===== src/rtl/stream2wb_pkg.sv =====
// Shared definitions for the byte-stream to Wishbone burst bridge.
// Latency: n/a (types and constants only).
// Backpressure: n/a.
// Contents: command opcodes, status byte codes and the bridge state encoding.
package stream2wb_pkg;

  // Command byte bits [7:6].
  typedef enum logic [1:0] {
    OP_NOP   = 2'b00,
    OP_WRITE = 2'b01,
    OP_READ  = 2'b10,
    OP_AUX   = 2'b11
  } op_e;

  // Status byte closing every WRITE/READ command.
  localparam logic [7:0] STAT_OK        = 8'h00;
  localparam logic [7:0] STAT_TIMEOUT   = 8'h01;
  localparam logic [7:0] STAT_BAD_SLAVE = 8'h02;

  typedef enum logic [3:0] {
    ST_IDLE,
    ST_HDR_ADDR,
    ST_HDR_CNT,
    ST_WR_DATA,
    ST_WB_ACC,
    ST_RD_SEND,
    ST_STATUS,
    ST_DRAIN,
    ST_AUX_DATA
  } state_e;

endpackage


===== src/rtl/stream2wb_timeout.sv =====
// Loadable down-counter used as the Wishbone ack watchdog.
// Latency: load takes effect next cycle; expired_o is combinational on the count.
// Backpressure: none; counts down only while en_i is high and saturates at zero.
// Ports: clk/rst (sync, active-high), load_i + load_val_i load the count,
//        en_i enables decrement, expired_o is high while the count is zero.
module stream2wb_timeout #(
  parameter int W = 10
) (
  input  logic         clk,
  input  logic         rst,
  input  logic         load_i,
  input  logic [W-1:0] load_val_i,
  input  logic         en_i,
  output logic         expired_o
);

  logic [W-1:0] cnt_q, cnt_d;

  always_comb begin
    cnt_d = cnt_q;
    if (load_i) begin
      cnt_d = load_val_i;
    end else if (en_i && (cnt_q != '0)) begin
      cnt_d = cnt_q - 1'b1;
    end
  end

  always_ff @(posedge clk) begin
    if (rst) begin
      cnt_q <= '0;
    end else begin
      cnt_q <= cnt_d;
    end
  end

  assign expired_o = (cnt_q == '0);

endmodule


===== src/rtl/stream2wb_burst.sv =====
// Host byte-stream command bridge to up to 16 Wishbone slaves (burst write/read, AUX CSR).
// Latency: one Wishbone access per word, wb_cyc drops the cycle after ack; bytes move one per cycle.
// Backpressure: rx_ready/tx_valid follow the FSM; tx bytes hold while tx_ready is low; ack watchdog aborts.
// Ports: clk, rst (sync active-high); rx_data/rx_valid/rx_ready host->bridge bytes;
//        tx_data/tx_last/tx_valid/tx_ready bridge->host bytes; wb_addr/wb_wdata/wb_we shared,
//        wb_cyc one-hot per slave, wb_ack/wb_rdata per slave; aux_csr host register; busy = not IDLE.
module stream2wb_burst
  import stream2wb_pkg::*;
#(
  parameter int WB_N      = 1,
  parameter int ADDR_W    = 16,
  parameter int TO_CYCLES = 1024
) (
  input  logic                 clk,
  input  logic                 rst,
  input  logic [7:0]           rx_data,
  input  logic                 rx_valid,
  output logic                 rx_ready,
  output logic [7:0]           tx_data,
  output logic                 tx_last,
  output logic                 tx_valid,
  input  logic                 tx_ready,
  output logic [ADDR_W-1:0]    wb_addr,
  output logic [31:0]          wb_wdata,
  output logic                 wb_we,
  output logic [WB_N-1:0]      wb_cyc,
  input  logic [WB_N-1:0]      wb_ack,
  input  logic [32*WB_N-1:0]   wb_rdata,
  output logic [31:0]          aux_csr,
  output logic                 busy
);

  localparam int         AW_BYTES = ADDR_W / 8;
  localparam logic [1:0] HDR_LAST = 2'(AW_BYTES - 1);
  localparam int         TW       = $clog2(TO_CYCLES);

  state_e              state_q, state_d;
  logic                we_q, we_d;
  logic                inc_q, inc_d;
  logic [3:0]          slv_q, slv_d;
  logic [ADDR_W-1:0]   addr_q, addr_d;
  logic [7:0]          cnt_q, cnt_d;     // words still to go after the current one
  logic [1:0]          byte_q, byte_d;   // byte position within a 32-bit word
  logic [1:0]          hdr_q, hdr_d;     // address byte position
  logic [31:0]         data_q, data_d;   // write word, read word being sent, AUX staging
  logic [10:0]         drain_q, drain_d; // bytes left to discard
  logic [7:0]          status_q, status_d;
  logic [31:0]         aux_q, aux_d;

  logic        rx_fire, tx_fire;
  logic        ack_sel, bad_slv, in_acc;
  logic [31:0] rdata_sel;
  logic        tmr_load, tmr_expired;

  // Watchdog: loaded with TO_CYCLES-1 on entry to WB_ACC so wb_cyc is held for
  // exactly TO_CYCLES cycles; an ack in the last of those still wins.
  stream2wb_timeout #(.W(TW)) u_timeout (
    .clk        (clk),
    .rst        (rst),
    .load_i     (tmr_load),
    .load_val_i (TW'(TO_CYCLES - 1)),
    .en_i       (in_acc),
    .expired_o  (tmr_expired)
  );

  assign in_acc  = (state_q == ST_WB_ACC);
  assign bad_slv = (32'(slv_q) >= 32'(WB_N));

  // Only the addressed slave's ack/rdata are looked at; others are ignored.
  always_comb begin
    ack_sel   = 1'b0;
    rdata_sel = '0;
    wb_cyc    = '0;
    for (int i = 0; i < WB_N; i++) begin
      if (slv_q == 4'(i)) begin
        ack_sel   = wb_ack[i];
        rdata_sel = wb_rdata[32*i +: 32];
        wb_cyc[i] = in_acc;
      end
    end
  end

  assign rx_ready = !rst && ((state_q == ST_IDLE)    || (state_q == ST_HDR_ADDR) ||
                             (state_q == ST_HDR_CNT) || (state_q == ST_WR_DATA)  ||
                             (state_q == ST_DRAIN)   || (state_q == ST_AUX_DATA));
  assign tx_valid = (state_q == ST_RD_SEND) || (state_q == ST_STATUS);
  assign tx_last  = (state_q == ST_STATUS);
  assign tx_data  = (state_q == ST_STATUS) ? status_q : data_q[31:24];
  assign rx_fire  = rx_valid && rx_ready;
  assign tx_fire  = tx_valid && tx_ready;
  assign busy     = (state_q != ST_IDLE);
  assign wb_addr  = addr_q;
  assign wb_wdata = data_q;
  assign wb_we    = in_acc && we_q;
  assign aux_csr  = aux_q;
  assign tmr_load = (state_d == ST_WB_ACC) && (state_q != ST_WB_ACC);

  always_comb begin
    state_d  = state_q;
    we_d     = we_q;
    inc_d    = inc_q;
    slv_d    = slv_q;
    addr_d   = addr_q;
    cnt_d    = cnt_q;
    byte_d   = byte_q;
    hdr_d    = hdr_q;
    data_d   = data_q;
    drain_d  = drain_q;
    status_d = status_q;
    aux_d    = aux_q;
    case (state_q)
      ST_IDLE: begin
        if (rx_fire) begin
          byte_d = '0;
          hdr_d  = '0;
          inc_d  = rx_data[5];
          slv_d  = rx_data[3:0];
          case (op_e'(rx_data[7:6]))
            OP_WRITE: begin we_d = 1'b1; state_d = ST_HDR_ADDR; end
            OP_READ:  begin we_d = 1'b0; state_d = ST_HDR_ADDR; end
            OP_AUX:   state_d = ST_AUX_DATA;
            default:  state_d = ST_IDLE;
          endcase
        end
      end
      ST_HDR_ADDR: begin
        if (rx_fire) begin
          addr_d = ADDR_W'({addr_q, rx_data});
          hdr_d  = hdr_q + 2'd1;
          if (hdr_q == HDR_LAST) state_d = ST_HDR_CNT;
        end
      end
      ST_HDR_CNT: begin
        if (rx_fire) begin
          cnt_d  = rx_data;
          byte_d = '0;
          if (bad_slv) begin
            status_d = STAT_BAD_SLAVE;
            if (we_q) begin
              // Swallow all 4*(C+1) payload bytes to stay in step with the host.
              drain_d = 11'(({3'b000, rx_data} + 11'd1) << 2);
              state_d = ST_DRAIN;
            end else begin
              state_d = ST_STATUS;
            end
          end else begin
            status_d = STAT_OK;
            state_d  = we_q ? ST_WR_DATA : ST_WB_ACC;
          end
        end
      end
      ST_WR_DATA: begin
        if (rx_fire) begin
          data_d = {data_q[23:0], rx_data};
          byte_d = byte_q + 2'd1;
          if (byte_q == 2'd3) state_d = ST_WB_ACC;
        end
      end
      ST_WB_ACC: begin
        if (ack_sel) begin
          if (inc_q) addr_d = addr_q + 1'b1;
          if (we_q) begin
            if (cnt_q == 8'd0) begin
              state_d = ST_STATUS;
            end else begin
              cnt_d   = cnt_q - 8'd1;
              state_d = ST_WR_DATA;
            end
          end else begin
            data_d  = rdata_sel;
            state_d = ST_RD_SEND;
          end
        end else if (tmr_expired) begin
          status_d = STAT_TIMEOUT;
          if (we_q && (cnt_q != 8'd0)) begin
            drain_d = {1'b0, cnt_q, 2'b00};
            state_d = ST_DRAIN;
          end else begin
            state_d = ST_STATUS;
          end
        end
      end
      ST_RD_SEND: begin
        if (tx_fire) begin
          data_d = {data_q[23:0], 8'h00};
          byte_d = byte_q + 2'd1;
          if (byte_q == 2'd3) begin
            if (cnt_q == 8'd0) begin
              state_d = ST_STATUS;
            end else begin
              cnt_d   = cnt_q - 8'd1;
              state_d = ST_WB_ACC;
            end
          end
        end
      end
      ST_STATUS: begin
        if (tx_fire) state_d = ST_IDLE;
      end
      ST_DRAIN: begin
        if (rx_fire) begin
          drain_d = drain_q - 11'd1;
          if (drain_q == 11'd1) state_d = ST_STATUS;
        end
      end
      ST_AUX_DATA: begin
        if (rx_fire) begin
          data_d = {data_q[23:0], rx_data};
          byte_d = byte_q + 2'd1;
          if (byte_q == 2'd3) begin
            aux_d   = {data_q[23:0], rx_data};
            state_d = ST_IDLE;
          end
        end
      end
      default: state_d = ST_IDLE;
    endcase
  end

  always_ff @(posedge clk) begin
    if (rst) begin
      state_q  <= ST_IDLE;
      we_q     <= 1'b0;
      inc_q    <= 1'b0;
      slv_q    <= '0;
      addr_q   <= '0;
      cnt_q    <= '0;
      byte_q   <= '0;
      hdr_q    <= '0;
      data_q   <= '0;
      drain_q  <= '0;
      status_q <= '0;
      aux_q    <= '0;
    end else begin
      state_q  <= state_d;
      we_q     <= we_d;
      inc_q    <= inc_d;
      slv_q    <= slv_d;
      addr_q   <= addr_d;
      cnt_q    <= cnt_d;
      byte_q   <= byte_d;
      hdr_q    <= hdr_d;
      data_q   <= data_d;
      drain_q  <= drain_d;
      status_q <= status_d;
      aux_q    <= aux_d;
    end
  end

endmodule


===== config.mk =====
export PLATFORM = asap7
export DESIGN_NAME = stream2wb_burst
export DESIGN_NICKNAME = d
export VERILOG_FILES = /design/src/rtl/stream2wb_pkg.sv /design/src/rtl/stream2wb_timeout.sv /design/src/rtl/stream2wb_burst.sv
export SDC_FILE = /design/constraint.sdc
export NUM_CORES = 1
export LEC_CHECK = 0
export BUFFER_PORTS_ARGS = -buffer_cell BUFx2_ASAP7_75t_R
export CAP_MARGIN = 20
export CORE_ASPECT_RATIO = 1.25
export CORE_MARGIN = 1
export CORE_UTILIZATION = 55
export CORNER = BC
export CTS_BUF_LIST = BUFx16f_ASAP7_75t_R
export CTS_CLUSTER_SIZE = 28
export DETAILED_ROUTE_END_ITERATION = 10
export PLACE_DENSITY = 0.83
export SYNTH_ARGS = -nofsm -noshare
export SYNTH_HDL_FRONTEND = slang
export SYNTH_HIERARCHICAL = 1
export SYNTH_MINIMUM_KEEP_SIZE = 0
export SYNTH_SLANG_ARGS = --single-unit

===== constraint.sdc =====
# times in ps, capacitances in fF
create_clock -name clk -period 420 [get_ports clk]
set_input_delay 21 -clock clk [delete_from_list [all_inputs] [get_ports clk]]
set_output_delay 21 -clock clk [all_outputs]
set_load 10 [all_outputs]

# Word level (Yosys, flattened, before mapping)
# Cells that the tools add are included.
totals:
  ff_bits: 131
  inputBits: 45
  output_inout_bits: 94
  elab_cells: 163
classes:
  addsub: 7
  n_lt_le_gt_ge: 1
  n_eq_ne: 33
  mux: 66
  reduce_logical: 43
ops:
  columns: ["cell", "n"]
  rows:
  - ["2-to-1 mux 32 bit", 5]
  - ["case mux 32 bit (3 select lines)", 1]
  - ["2-to-1 mux 8 bit", 10]
  - ["2-to-1 mux 11 bit", 7]
  - ["2-to-1 mux 4 bit", 17]
  - ["2-to-1 mux 16 bit", 3]
  - ["case mux 4 bit (9 select lines)", 1]
  - ["case mux 11 bit (3 select lines)", 1]
  - ["case mux 16 bit (2 select lines)", 1]
  - ["!= test 2 bit, second input constant", 12]
  - ["case mux 8 bit (3 select lines)", 1]
  - ["equality test 4 x 3 -> 1 bit, second input constant", 5]
  - ["2-to-1 mux 10 bit", 2]
  - ["adder 16 x 1 -> 16 bit, second input constant", 1]
  - ["case mux 8 bit (2 select lines)", 1]
  - ["2-to-1 mux 2 bit", 6]
  - ["AND reduction 4 bit", 3]
  - ["nonzero test 3 bit", 4]
  - ["equality test 11 x 1 -> 1 bit, second input constant", 1]
  - ["subtractor 11 x 1 -> 11 bit, second input constant", 1]
  - ["zero test 10 bit", 1]
  - ["!= test 2 x 1 -> 1 bit, second input constant", 5]
  - ["nonzero test 10 bit", 1]
  - ["nonzero test 2 bit", 5]
  - ["other kinds (30)", 55]

# Depth between registers and ports, before layout
# Gate-level depths: netlist (run 1).
depth:
  word_depth: 13
  depth_mapped: 15
  mapped_depth_nobuf: 13

# Hierarchy
# Netlist (run 1), hierarchy kept.
modules_own_cells:
  columns: ["module", "instances", "cells_each", "area_per_inst_um2", "seq_area_each_um2"]
  rows:
  - ["stream2wb_burst", 1, 777, 96.695, 33.534]
  - ["stream2wb_timeout", 1, 85, 10.264, 2.916]

# Least setup slack after synthesis (run 1)
# Ideal clock, no wire load.
synth_path:
  path_kind: "register to register"
  from: "register u_timeout.cnt_q[5]"
  to: "register u_timeout.cnt_q[1]"
  setup_ps: 15.3
  t_arrival_ps: 303.0
  required_time_ps: 404.7
  setup_slack_ps: 101.7
  path_stages_with_launch: 16
  n_path_buf: 2
  period_less_slack_ps: 318.3
  cell_sequence: "DFFHQNx1 AND5x2 NAND3x1 INVx1 INVx1 AOI211x1 AO21x1 OAI21x1 AND4x1 AND4x1 BUFx2 INVx1 BUFx6f AND2x2 OAI21x1 AND3x1"
synth_between:
  elab_chain_len: 7
  elab_cells_between_ends: 10
  cone_classes: "eq/ne (1); mux (4); reduce/logical (5)"
synth_rtl:
  columns: ["item", "line_no", "source"]
  rows:
  - ["from (decl)", "stream2wb_timeout.sv:17", "logic [W-1:0] cnt_q, cnt_d;"]
  - ["from (signal assigned)", "stream2wb_timeout.sv:32", "cnt_q <= cnt_d;"]
  - ["zero test 10 bit *", "stream2wb_timeout.sv:36", "assign expired_o = (cnt_q == '0);"]
  - ["via tmr_expired", "stream2wb_burst.sv:53", "logic tmr_load, tmr_expired;"]
  - ["2-to-1 mux 4 bit *", "stream2wb_burst.sv:173", "end else if (tmr_expired) begin"]
  - ["2-to-1 mux 4 bit *", "stream2wb_burst.sv:160", "if (ack_sel) begin"]
  - ["case mux 4 bit (9 select lines) *", "stream2wb_burst.sv:111", "case (state_q)"]
  - ["equality test 4 x 3 -> 1 bit *", "stream2wb_burst.sv:96", "assign tmr_load = (state_d == ST_WB_ACC) && (state_q != ST_WB_ACC);"]
  - ["logical AND 1 bit *", "stream2wb_burst.sv:96", null]
  - ["via tmr_load", "stream2wb_burst.sv:53", null]
  - ["2-to-1 mux 10 bit / nonzero test 2 bit (equally long branches)", null, null]
# The timed path passes the listed nets; every way through them passes the cells marked *.
# A chain may end at the register's enable or synchronous reset.

# Final worst setup path (run 1)
layout_path:
  from: "register state_q[0]"
  to: "register u_timeout.cnt_q[6]"
layout_between:
  elab_chain_len: 13
  elab_cells_between_ends: 40
  cone_classes: "eq/ne (10); mux (17); reduce/logical (13)"
layout_rtl:
  columns: ["item", "line_no", "source"]
  rows:
  - ["from (decl)", "stream2wb_burst.sv:37", "state_e state_q, state_d;"]
  - ["from (signal assigned)", "stream2wb_burst.sv:235", "state_q <= state_d;"]
  - ["equality test 4 x 1 -> 1 bit / zero test 4 bit (equally long branches)", "stream2wb_burst.sv:83, stream2wb_burst.sv:111", null]
  - ["logical OR 1 bit (2 in series)", "stream2wb_burst.sv:83", "assign rx_ready = !rst && ((state_q == ST_IDLE) || (state_q == ST_HDR_ADDR) ||"]
  - ["logical OR 1 bit (2 in series)", "stream2wb_burst.sv:84", "(state_q == ST_HDR_CNT) || (state_q == ST_WR_DATA) ||"]
  - ["logical OR 1 bit", "stream2wb_burst.sv:85", "(state_q == ST_DRAIN) || (state_q == ST_AUX_DATA));"]
  - ["logical AND 1 bit", "stream2wb_burst.sv:83", null]
  - ["logical AND 1 bit", "stream2wb_burst.sv:89", "assign rx_fire = rx_valid && rx_ready;"]
  - ["2-to-1 mux 4 bit, or another cell as far along", "stream2wb_burst.sv:207", "if (rx_fire) begin"]
  - ["case mux 4 bit (9 select lines)", "stream2wb_burst.sv:111", null]
  - ["equality test 4 x 3 -> 1 bit", "stream2wb_burst.sv:96", null]
  - ["logical AND 1 bit *", "stream2wb_burst.sv:96", null]
  - ["via tmr_load", "stream2wb_burst.sv:53", null]
  - ["2-to-1 mux 10 bit / nonzero test 2 bit (equally long branches)", null, null]
# Marked as above.

==> flow_metrics.py, run 1 <==
metrics = {
    "setup_path": {
        "critPathLaunchType": "register",
        "crit_slowest_cell": "DFFHQNx1",
        "cp.required_ps": 463,
        "critPathArrivalTime_ps": 390,
        "crit_fanout": 15,
        "timing.rr.start": "state_q[0]",
        "crit_chain": "NAND2x1 > OR4x1 > BUFx3 > OA222x2 > OA21x2 > AND4x1 > AND4x1 > INVx1 > AND2x2 > OA211x2 > OA21x2",
        "cpLargestDelayFamily": "simple AND/OR/NAND/NOR gates",
        "cp-end-kind": "register",
        "worstSetupPathType": "register to register",
        "cp_num_buf_inv": 2,
        "crit_start": "state_q[0]",
        "max_stage_delay_ps": 69,
        "r2r_slack_ps": 73,
    },
    "synth": {
        "ys_seq_area_share_pct": 34.08,
        "yosys_warnings": 33,
        "ys.flop_type": "DFFHQNx1",
        "async_flop_share_pct": 0,
        "synth_area_sq_um": 107.0,
        "synthCells": 862,
        "ys_seq_elements": 125,
        "syn_area_per_cell_sq_um": 0.1241,
        "synth_cell_types": 47,
    },
    "clock_network": {
        "cts_buffers": 17,
        "clk_latency_ps": 47,
        "cts.clk_slew.worst_paths_ps": 11,
        "clock-root-buffer": "BUFx16f",
        "cts_buffer_depth": 2,
        "cts_max_level": 4,
        "cts_tree": "built",
        "clock-sinks": 125,
    },
    "floorplan": {
        "row_count": 57,
        "fp.dieH_um": 17.59,
        "start_util_pct": 55.96,
        "dieArea_sq_um": 254.6,
        "io_pins": 139,
        "fp.coreArea_sq_um": 191.1,
        "die_width_um": 14.47,
    },
    "routing": {
        "wl_m4_um": 334,
        "m3_length_um": 1236,
        "m2_length_um": 851,
        "via_per_inst": 7.996,
        "num_vias": 8804,
        "ant_nets": 0,
        "drtIter0Drc": 345,
        "first_pass_iters": 4,
        "wl_per_cell_um": 2.291,
        "drc": 0,
        "routed_wl_um": 2522,
    },
    "grt": {
        "grt_pass1_vias": 7885,
        "grt_pass1_wl_um": 3942,
        "grt_max_degree": 96,
        "grt.total_usage_pct": 11.91,
        "overflow": 0,
    },
    "cells_and_area": {
        "final_cell_mix": "BUFx2 (139), DFFHQNx1 (125), INVx1 (110)",
        "drive_gt1_share_pct": 38.30,
        "multi_input_area_sq_um": 59.91,
        "n_fill_cell": 972,
        "syn2layout_area_growth_pct": 17.87,
        "register_area_sq_um": 36.45,
        "nets": 1019,
        "antenna_cells": 0,
        "stdcell_area_sq_um": 126.1,
        "final_common_cell": "BUFx2",
    },
    "min_path": {
        "min-delay-path-class": "input pin to register",
        "hp-start": "rx_data[3]",
    },
    "timing": {
        "worstMarginPinSlew_ps": 253.1,
        "rsz0062_at_grt": "no",
        "fin_tns_setup_ps": 0,
        "finClkSkew_ps": 4.788,
        "fin_crit_sh_pct": 82.54,
        "layout_min_cycle_time_ps": 346.7,
        "finalSetupViolCount": 0,
        "maxSlewHeadroom_pct": 20.90,
        "final-max-slew-violation-count": 0,
        "finalHoldViolCount": 0,
        "fmax_mhz": 2885,
    },
    "run": {
        "cap_violations": 0,
    },
    "placement": {
        "gp_congestion": 0.5821,
        "hpwlAfterDp_um": 1766,
        "port-buffer-count": 138,
        "post_dp_cell_area_sq_um": 116.5,
    },
    "power": {
        "power-per-cell-area_nw_per_um2": 10510,
        "p_leak_nw": 84.14,
        "p_total_mw": 1.326,
        "ir_worst_vdd_mv": 3.684,
    },
    "outcome": {
        "status": "finished clean",
    },
}
-- cells by family (layout without fill, tap and decap cells) --
kind of cell,after synthesis,count (layout),synth area share (%)
compound gates,279,279,31.08
flops,125,125,34.08
simple gates,261,261,22.97
buf+inv,183,298,9.883
other cells,1,11,0.04089
xor+xnor,13,13,1.949
-- state kept, by name (all words and copies together) (netlist names) --
name,cells
drain_q,11
state_q,4
byte_q,2
wb_addr,16
u_timeout/cnt_q,10
aux_csr,32
wb_wdata,32
we_q,1
cnt_q,8
status_q,2
hdr_q,2
inc_q,1
slv_q,4
-- Yosys cell counts (all sizes together) (15+ instances only) --
cell type | instances | share of area, %
AND4 | 22 | 2.1
AND3 | 32 | 2.6
AOI21 | 17 | 1.9
BUF | 68 | 5.1
OR4 | 19 | 1.9
OR3 | 26 | 2.2
AO221 | 34 | 4.6
NAND2 | 72 | 5.9
AO21 | 49 | 4.0
DFFHQN | 125 | 34
OA21 | 28 | 2.7
INV | 115 | 4.8
AND2 | 38 | 3.2
OA211 | 83 | 9.1
NOR2 | 29 | 2.4
AO32 | 15 | 1.6
-- path summary, 6_finish.rpt --
path,cells past startpoint,end
setup reg to reg,11,u_timeout/cnt_q[6]
hold reg to reg,1,status_q[1]
hold / removal,2,aux_csr[3]
setup / recovery,11,u_timeout/cnt_q[6]
-- stage by stage --
stage | hold WS (ps) | worst slack, ps | utilization [%] | cells
4_1_cts | 1.579 | 76.49 | 65.96 | 1101
5_1_grt | 1.116 | 63.36 | 65.96 | 1101
3_3_place_gp | 36.72 | 80.15 | 60.92 | 1068
3_5_place_dp | 37.20 | 77.80 | 60.92 | 1068
2_1_floorplan | 15.73 | 101.7 | - | 872
6_report | 3.699 | 73.32 | 65.96 | 1101
-- metal layers --
metal / GRT usage (%) / vias up / part of all wire (%)
M1: - / 3304 / -
M2: 26.35 / 4694 / 34
M3: 24.49 / 703 / 49
M4: 3.375 / 103 / 13
M5: 3.861 / 0 / 3.9
M6: 0 / 0 / 0
M7: 0 / - / 0
-- where the power goes --
| group | leakage (nW) | total, mW | switching [mW] | internal [mW] |
|---|---|---|---|---|
| Clock | 7.55 | 0.719 | 0.276 | 0.443 |
| Sequential | 20.6 | 0.472 | 0.00652 | 0.466 |
| Combinational | 56.0 | 0.135 | 0.0838 | 0.0507 |
| Total | 84.1 | 1.33 | 0.367 | 0.959 |
-- timing repair --
| action | in CTS | in global routing |
|---|---|---|
| endpoints found under the hold margin | 2 | 0 |
| setup endpoints to repair | 0 | 0 |
| hold buffers | 1 | 0 |
| setup buffers | 0 | 0 |
| resized for setup | 0 | 0 |
-- layout make-up --
cell class	count	share of cell area, %
clock buffers	19	4.834
inverters	115	4.059
repair buffers	151	8.916
well taps	114	2.637
multi-input cells	553	47.52
tie cells	11	0.3816
flip-flops and latches	125	28.91
clock inverters	13	2.741
Note: power is estimated with default switching activity, not from simulation.
==> run 2, diff against run 1 <==
--- a/config.mk
+++ b/config.mk
@@ -9,7 +9,7 @@
 export CAP_MARGIN = 20
 export CORE_ASPECT_RATIO = 1.25
 export CORE_MARGIN = 1
-export CORE_UTILIZATION = 55
+export CORE_UTILIZATION = 52
 export CORNER = BC
 export CTS_BUF_LIST = BUFx16f_ASAP7_75t_R
 export CTS_CLUSTER_SIZE = 28
==> constraint.sdc (replaced) <==
# times in ps, capacitances in fF
create_clock -name clk -period 310 [get_ports clk]
set_input_delay 15.5 -clock clk [delete_from_list [all_inputs] [get_ports clk]]
set_output_delay 15.5 -clock clk [all_outputs]
set_load 10 [all_outputs]
==> flow_metrics.py, run 2 (synthesis gave the netlist of run 1 again) <==
metrics = {
    "timing": {
        "fin_crit_sh_pct": 97.53,
        "layout_min_cycle_time_ps": 302.3,
        "finalSetupViolCount": 0,
        "finClkSkew_ps": 5.041,
        "fin_ws_ps": 7.662,
        "rsz0062_at_grt": "no",
        "fmax_mhz": 3308,
        "final-max-slew-violation-count": 0,
        "fin_tns_setup_ps": 0,
        "worstMarginPinSlew_ps": 256.7,
        "finalHoldViolCount": 0,
        "maxSlewHeadroom_pct": 19.77,
    },
    "setup_path": {
        "worstSetupPathType": "register to register",
        "crit_chain": "NOR2x1 > OA21x2 > OA21x2 > AO32x1 > AO21x1 > AND4x2 > BUFx6f > OR2x2 > AO21x1 > OA211x2 > AOI21x1",
        "cpLargestDelayFamily": "compound AO/OA/AOI/OAI gates",
        "critPathArrivalTime_ps": 333,
        "cp-end-kind": "register",
        "crit_slowest_cell": "DFFHQNx1",
        "critPathLaunchType": "register",
        "max_stage_delay_ps": 53,
        "cp.required_ps": 341,
        "crit_fanout": 17,
        "cp_num_buf_inv": 1,
    },
    "clock_network": {
        "cts_max_level": 4,
        "clock-root-buffer": "BUFx16f",
        "cts.clk_slew.worst_paths_ps": 10,
        "cts_buffer_depth": 2,
        "cts_tree": "built",
        "cts_buffers": 17,
        "clk_latency_ps": 46,
        "clock-sinks": 125,
    },
    "cells_and_area": {
        "drive_gt1_share_pct": 40.61,
        "final_common_cell": "BUFx2",
        "n_fill_cell": 1038,
        "syn2layout_area_growth_pct": 18.92,
        "final_cell_mix": "BUFx2 (146), DFFHQNx1 (125), INVx1 (110)",
        "antenna_cells": 0,
        "nets": 1054,
    },
    "power": {
        "p_total_mw": 1.730,
        "ir_worst_vdd_mv": 4.673,
        "p_leak_nw": 88.03,
        "power-per-cell-area_nw_per_um2": 13600,
    },
    "grt": {
        "overflow": 0,
        "grt_pass1_vias": 7863,
        "grt_max_degree": 95,
        "grt.total_usage_pct": 11.33,
        "grt_pass1_wl_um": 3968,
    },
    "placement": {
        "hpwlAfterDp_um": 1798,
        "pre_cts_ws_ps": 1.128,
        "port-buffer-count": 138,
        "gp_congestion": 0.6179,
    },
    "floorplan": {
        "die_width_um": 14.83,
        "fp.coreArea_sq_um": 203.9,
        "start_util_pct": 52.46,
        "io_pins": 139,
        "row_count": 59,
        "dieArea_sq_um": 267.4,
        "fp.dieH_um": 18.03,
    },
    "outcome": {
        "status": "finished clean",
    },
    "routing": {
        "wl_per_cell_um": 2.224,
        "drc": 0,
        "ant_nets": 0,
        "first_pass_iters": 4,
        "via_per_inst": 7.789,
        "num_vias": 8879,
        "routed_wl_um": 2535,
        "drtIter0Drc": 357,
    },
    "min_path": {
        "min-delay-path-class": "input pin to register",
    },
    "run": {
        "cap_violations": 0,
    },
}
-- run 2: changes by cell type in the layout (fill, tap and decap cells not counted), moves of 3 or more --
cell / before / now
BUFx3: 11 / 38
BUFx2: 139 / 146
INVx2: 4 / 9
CKINVDCx6p67: 4 / 0
CKINVDCx5p33: 4 / 1
INVx5: 0 / 3
-- run 2: repair_timing --
item / in CTS / in global routing
hold endpoints to repair: 11 / 0
pin swaps: 0 / 1
setup buffers: 0 / 2
hold buffers: 8 / 0
endpoints found under the setup margin: 1 / 4
gates resized for setup: 1 / 2
-- run 2: cell type report --
class                           instances  area, sq um  area share (%)
Clock buffer                           19        6.094           4.791
Clock inverter                         13        1.254          0.9858
Inverter                              115        5.161           4.058
Multi-Input combinational cell        553        60.06           47.21
Sequential cell                       125        36.45           28.66
Tap cell                              118        3.441           2.705
Tie cell                               11       0.4811          0.3783
Timing Repair Buffer                  186        14.26           11.21
-- run 2: worst paths after layout --
path / start / to / slack, ps / depth (start not counted)
max: state_q[1] / u_timeout/cnt_q[8] / 8 / 11
min: rx_data[7] / aux_csr[7] / 4 / 2
max reg2reg: state_q[1] / u_timeout/cnt_q[8] / 8 / 11
min reg2reg: status_q[1] / status_q[1] / 37 / 1
-- run 2: through the flow --
stage | area [sq um] | util, % | instances | hold WS, ps
2_1_floorplan | 107.6 | - | 872 | 10.23
3_3_place_gp | 119.0 | 58.39 | 1098 | 36.58
3_5_place_dp | 119.0 | 58.39 | 1098 | 36.66
4_1_cts | 127.0 | 62.29 | 1138 | 0.1561
5_1_grt | 127.2 | 62.39 | 1140 | 1.313
6_report | 127.2 | 62.39 | 1140 | 3.972
-- run 2: metal layers --
layer / GRT usage (%) / routed length [um]
M7: 0 / 0
M6: 0 / 0
M5: 3.859 / 92
M4: 2.551 / 273
M3: 23.65 / 1280
M2: 25.04 / 888
-- run 2: where the power goes --
group,leakage [nW],internal (mW),switching [mW]
sequential,20.6,0.633,0.00784
combinational,60.5,0.0713,0.115
clock,6.94,0.579,0.324
total,88.0,1.28,0.447
==> run 3, diff against run 2 <==
--- a/config.mk
+++ b/config.mk
@@ -7,14 +7,17 @@
 export LEC_CHECK = 0
 export BUFFER_PORTS_ARGS = -buffer_cell BUFx2_ASAP7_75t_R
 export CAP_MARGIN = 20
+export CELL_PAD_IN_SITES_DETAIL_PLACEMENT = 1
+export CELL_PAD_IN_SITES_GLOBAL_PLACEMENT = 2
 export CORE_ASPECT_RATIO = 1.25
 export CORE_MARGIN = 1
-export CORE_UTILIZATION = 52
+export CORE_UTILIZATION = 33
 export CORNER = BC
 export CTS_BUF_LIST = BUFx16f_ASAP7_75t_R
+export CTS_CLUSTER_DIAMETER = 30
 export CTS_CLUSTER_SIZE = 28
 export DETAILED_ROUTE_END_ITERATION = 10
-export PLACE_DENSITY = 0.83
+export PLACE_DENSITY = 0.82
 export SYNTH_ARGS = -nofsm -noshare
 export SYNTH_HDL_FRONTEND = slang
 export SYNTH_HIERARCHICAL = 1
==> flow_metrics.py, run 3 (synthesis gave the netlist of run 1 again) <==
metrics = {
    "floorplan": {
        "fp.dieH_um": 22.13,
        "dieArea_sq_um": 400.6,
        "fp.coreArea_sq_um": 320.4,
        "die_width_um": 18.10,
        "row_count": 74,
        "io_pins": 139,
        "start_util_pct": 33.38,
    },
    "setup_path": {
        "critPathArrivalTime_ps": 343,
        "crit_fanout": 17,
        "cpLargestDelayFamily": "simple AND/OR/NAND/NOR gates",
        "cp-end-kind": "register",
        "crit_chain": "AND3x1 > NAND3x2 > INVx1 > INVx1 > AOI211x1 > AO21x1 > OAI21x1 > AND4x1 > AND4x1 > BUFx6f > OR2x2 > AO21x1 > OA211x2 > AOI21x1",
        "r2r_slack_ps": 9,
        "critPathLaunchType": "register",
        "cp.required_ps": 352,
        "crit_slowest_cell": "DFFHQNx1",
        "worstSetupPathType": "register to register",
        "timing.rr.start": "u_timeout/cnt_q[2]",
        "r2r_cells": 14,
        "r2r-end": "u_timeout/cnt_q[8]",
        "path_depth": 14,
        "max_stage_delay_ps": 46,
        "cp_num_buf_inv": 3,
        "endpoint": "u_timeout/cnt_q[8]",
        "crit_start": "u_timeout/cnt_q[2]",
    },
    "timing": {
        "whs_ps": 2.085,
        "fmax_mhz": 3323,
        "maxSlewHeadroom_pct": 65.38,
        "layout_min_cycle_time_ps": 300.9,
        "rsz0062_at_grt": "no",
        "fin_tns_setup_ps": 0,
        "worstMarginPinSlew_ps": 110.8,
        "final-max-slew-violation-count": 0,
        "finalHoldViolCount": 0,
        "finClkSkew_ps": 5.824,
        "finalSetupViolCount": 0,
        "fin_crit_sh_pct": 97.07,
    },
    "cells_and_area": {
        "final_common_cell": "BUFx2",
        "register_area_sq_um": 36.48,
        "nets": 1058,
        "stdcell_area_sq_um": 128.7,
        "n_fill_cell": 1988,
        "final_cell_mix": "BUFx2 (142), DFFHQNx1 (123), INVx1 (110)",
        "syn2layout_area_growth_pct": 20.36,
        "post-route-util_pct": 40.18,
        "antenna_cells": 0,
        "multi_input_area_sq_um": 60.04,
        "drive_gt1_share_pct": 40.94,
        "fin_cells": 1174,
    },
    "routing": {
        "m2_length_um": 1217,
        "wl_per_cell_um": 2.559,
        "ant_nets": 0,
        "via_per_inst": 7.595,
        "routed_wl_um": 3004,
        "dr.max_layer_used": "M5",
        "drtIter0Drc": 231,
        "m3_length_um": 1437,
        "num_vias": 8917,
        "first_pass_iters": 4,
        "wl_m4_um": 292,
        "drc": 0,
    },
    "run": {
        "cap_violations": 0,
    },
    "grt": {
        "grt_max_degree": 61,
        "overflow": 0,
        "grt.total_usage_pct": 9.058,
        "grt_pass1_vias": 8326,
        "grt_pass1_wl_um": 4612,
    },
    "placement": {
        "post_dp_cell_area_sq_um": 120.9,
        "gp_congestion": 0.5886,
        "dp_cells": 1138,
        "hpwlAfterDp_um": 2186,
        "port-buffer-count": 138,
    },
    "clock_network": {
        "cts.clk_slew.worst_paths_ps": 11,
        "cts_max_level": 4,
        "clock-sinks": 125,
        "cts_tree": "built",
        "clock-root-buffer": "BUFx16f",
        "cts_buffers": 17,
        "cts_setup_buffers": 0,
        "clk_latency_ps": 49,
        "cts_buffer_depth": 2,
    },
    "min_path": {
        "min-delay-path-class": "input pin to register",
    },
    "outcome": {
        "status": "finished clean",
    },
    "power": {
        "power-per-cell-area_nw_per_um2": 13720,
        "p_leak_nw": 88.88,
        "ir_worst_vdd_mv": 6.941,
    },
}
run 3: cell count changes in the layout (fill, tap and decap cells not counted):
cell	before	now
AND4x1	20	21
AND4x2	2	1
BUFx2	146	142
BUFx3	38	45
BUFx6f	2	3
CKINVDCx5p33	1	0
CKINVDCx6p67	0	1
DFFHQNx1	125	123
DFFHQNx2	0	2
INVx2	9	6
INVx5	3	4
INVx6	2	4
run 3: routing by layer:
| layer | vias up | global-route usage (%) |
|---|---|---|
| M1 | 3382 | - |
| M2 | 4975 | 21.50 |
| M3 | 499 | 17.85 |
| M4 | 61 | 2.746 |
| M5 | 0 | 2.041 |
| M6 | 0 | 0 |
| M7 | - | 0 |
run 3: per-stage QoR:
stage,power [mW],worst slack [ps]
after floorplan,0.8022,1.798
after global placement,0.8457,12.15
after detailed placement,0.8460,7.695
after CTS,1.773,7.798
after global routing,1.803,0.1997
final,1.766,9.069
run 3: worst min-delay path by stage:
stage / cells after the start / to / slack [ps] / start
3_3_place_gp: 1 / status_q[1] / 37 / status_q[1]
6_report: 2 / aux_csr[2] / 2 / rx_data[2]
3_5_place_dp: 1 / status_q[1] / 37 / status_q[1]
4_1_cts: 2 / aux_csr[2] / 0.3 / rx_data[2]
5_1_grt: 2 / aux_csr[2] / 0.4 / rx_data[2]
2_1_floorplan: 1 / u_timeout/cnt_q[4] / 10 / rst
run 3: final cells by class:
| cell class | count | share of cell area (%) |
|---|---|---|
| multi-input cells | 553 | 46.64 |
| flip-flops and latches | 125 | 28.34 |
| repair buffers | 190 | 11.44 |
| inverters | 115 | 3.986 |
| clock inverters | 13 | 1.144 |
| clock buffers | 19 | 4.734 |
| well taps | 148 | 3.352 |
| tie cells | 11 | 0.3737 |
run 3: power breakdown:
part	switching, mW	internal (mW)	leakage [nW]
clock	0.348	0.588	7.18
combinational	0.119	0.0722	61.0
sequential	0.00755	0.632	20.7
total	0.474	1.29	88.9
run 3: timing repair:
item / in CTS / in global routing
setup endpoints to repair: 0 / 1
resized for setup: 0 / 2
endpoints found under the hold margin: 3 / 1
hold buffers: 3 / 1
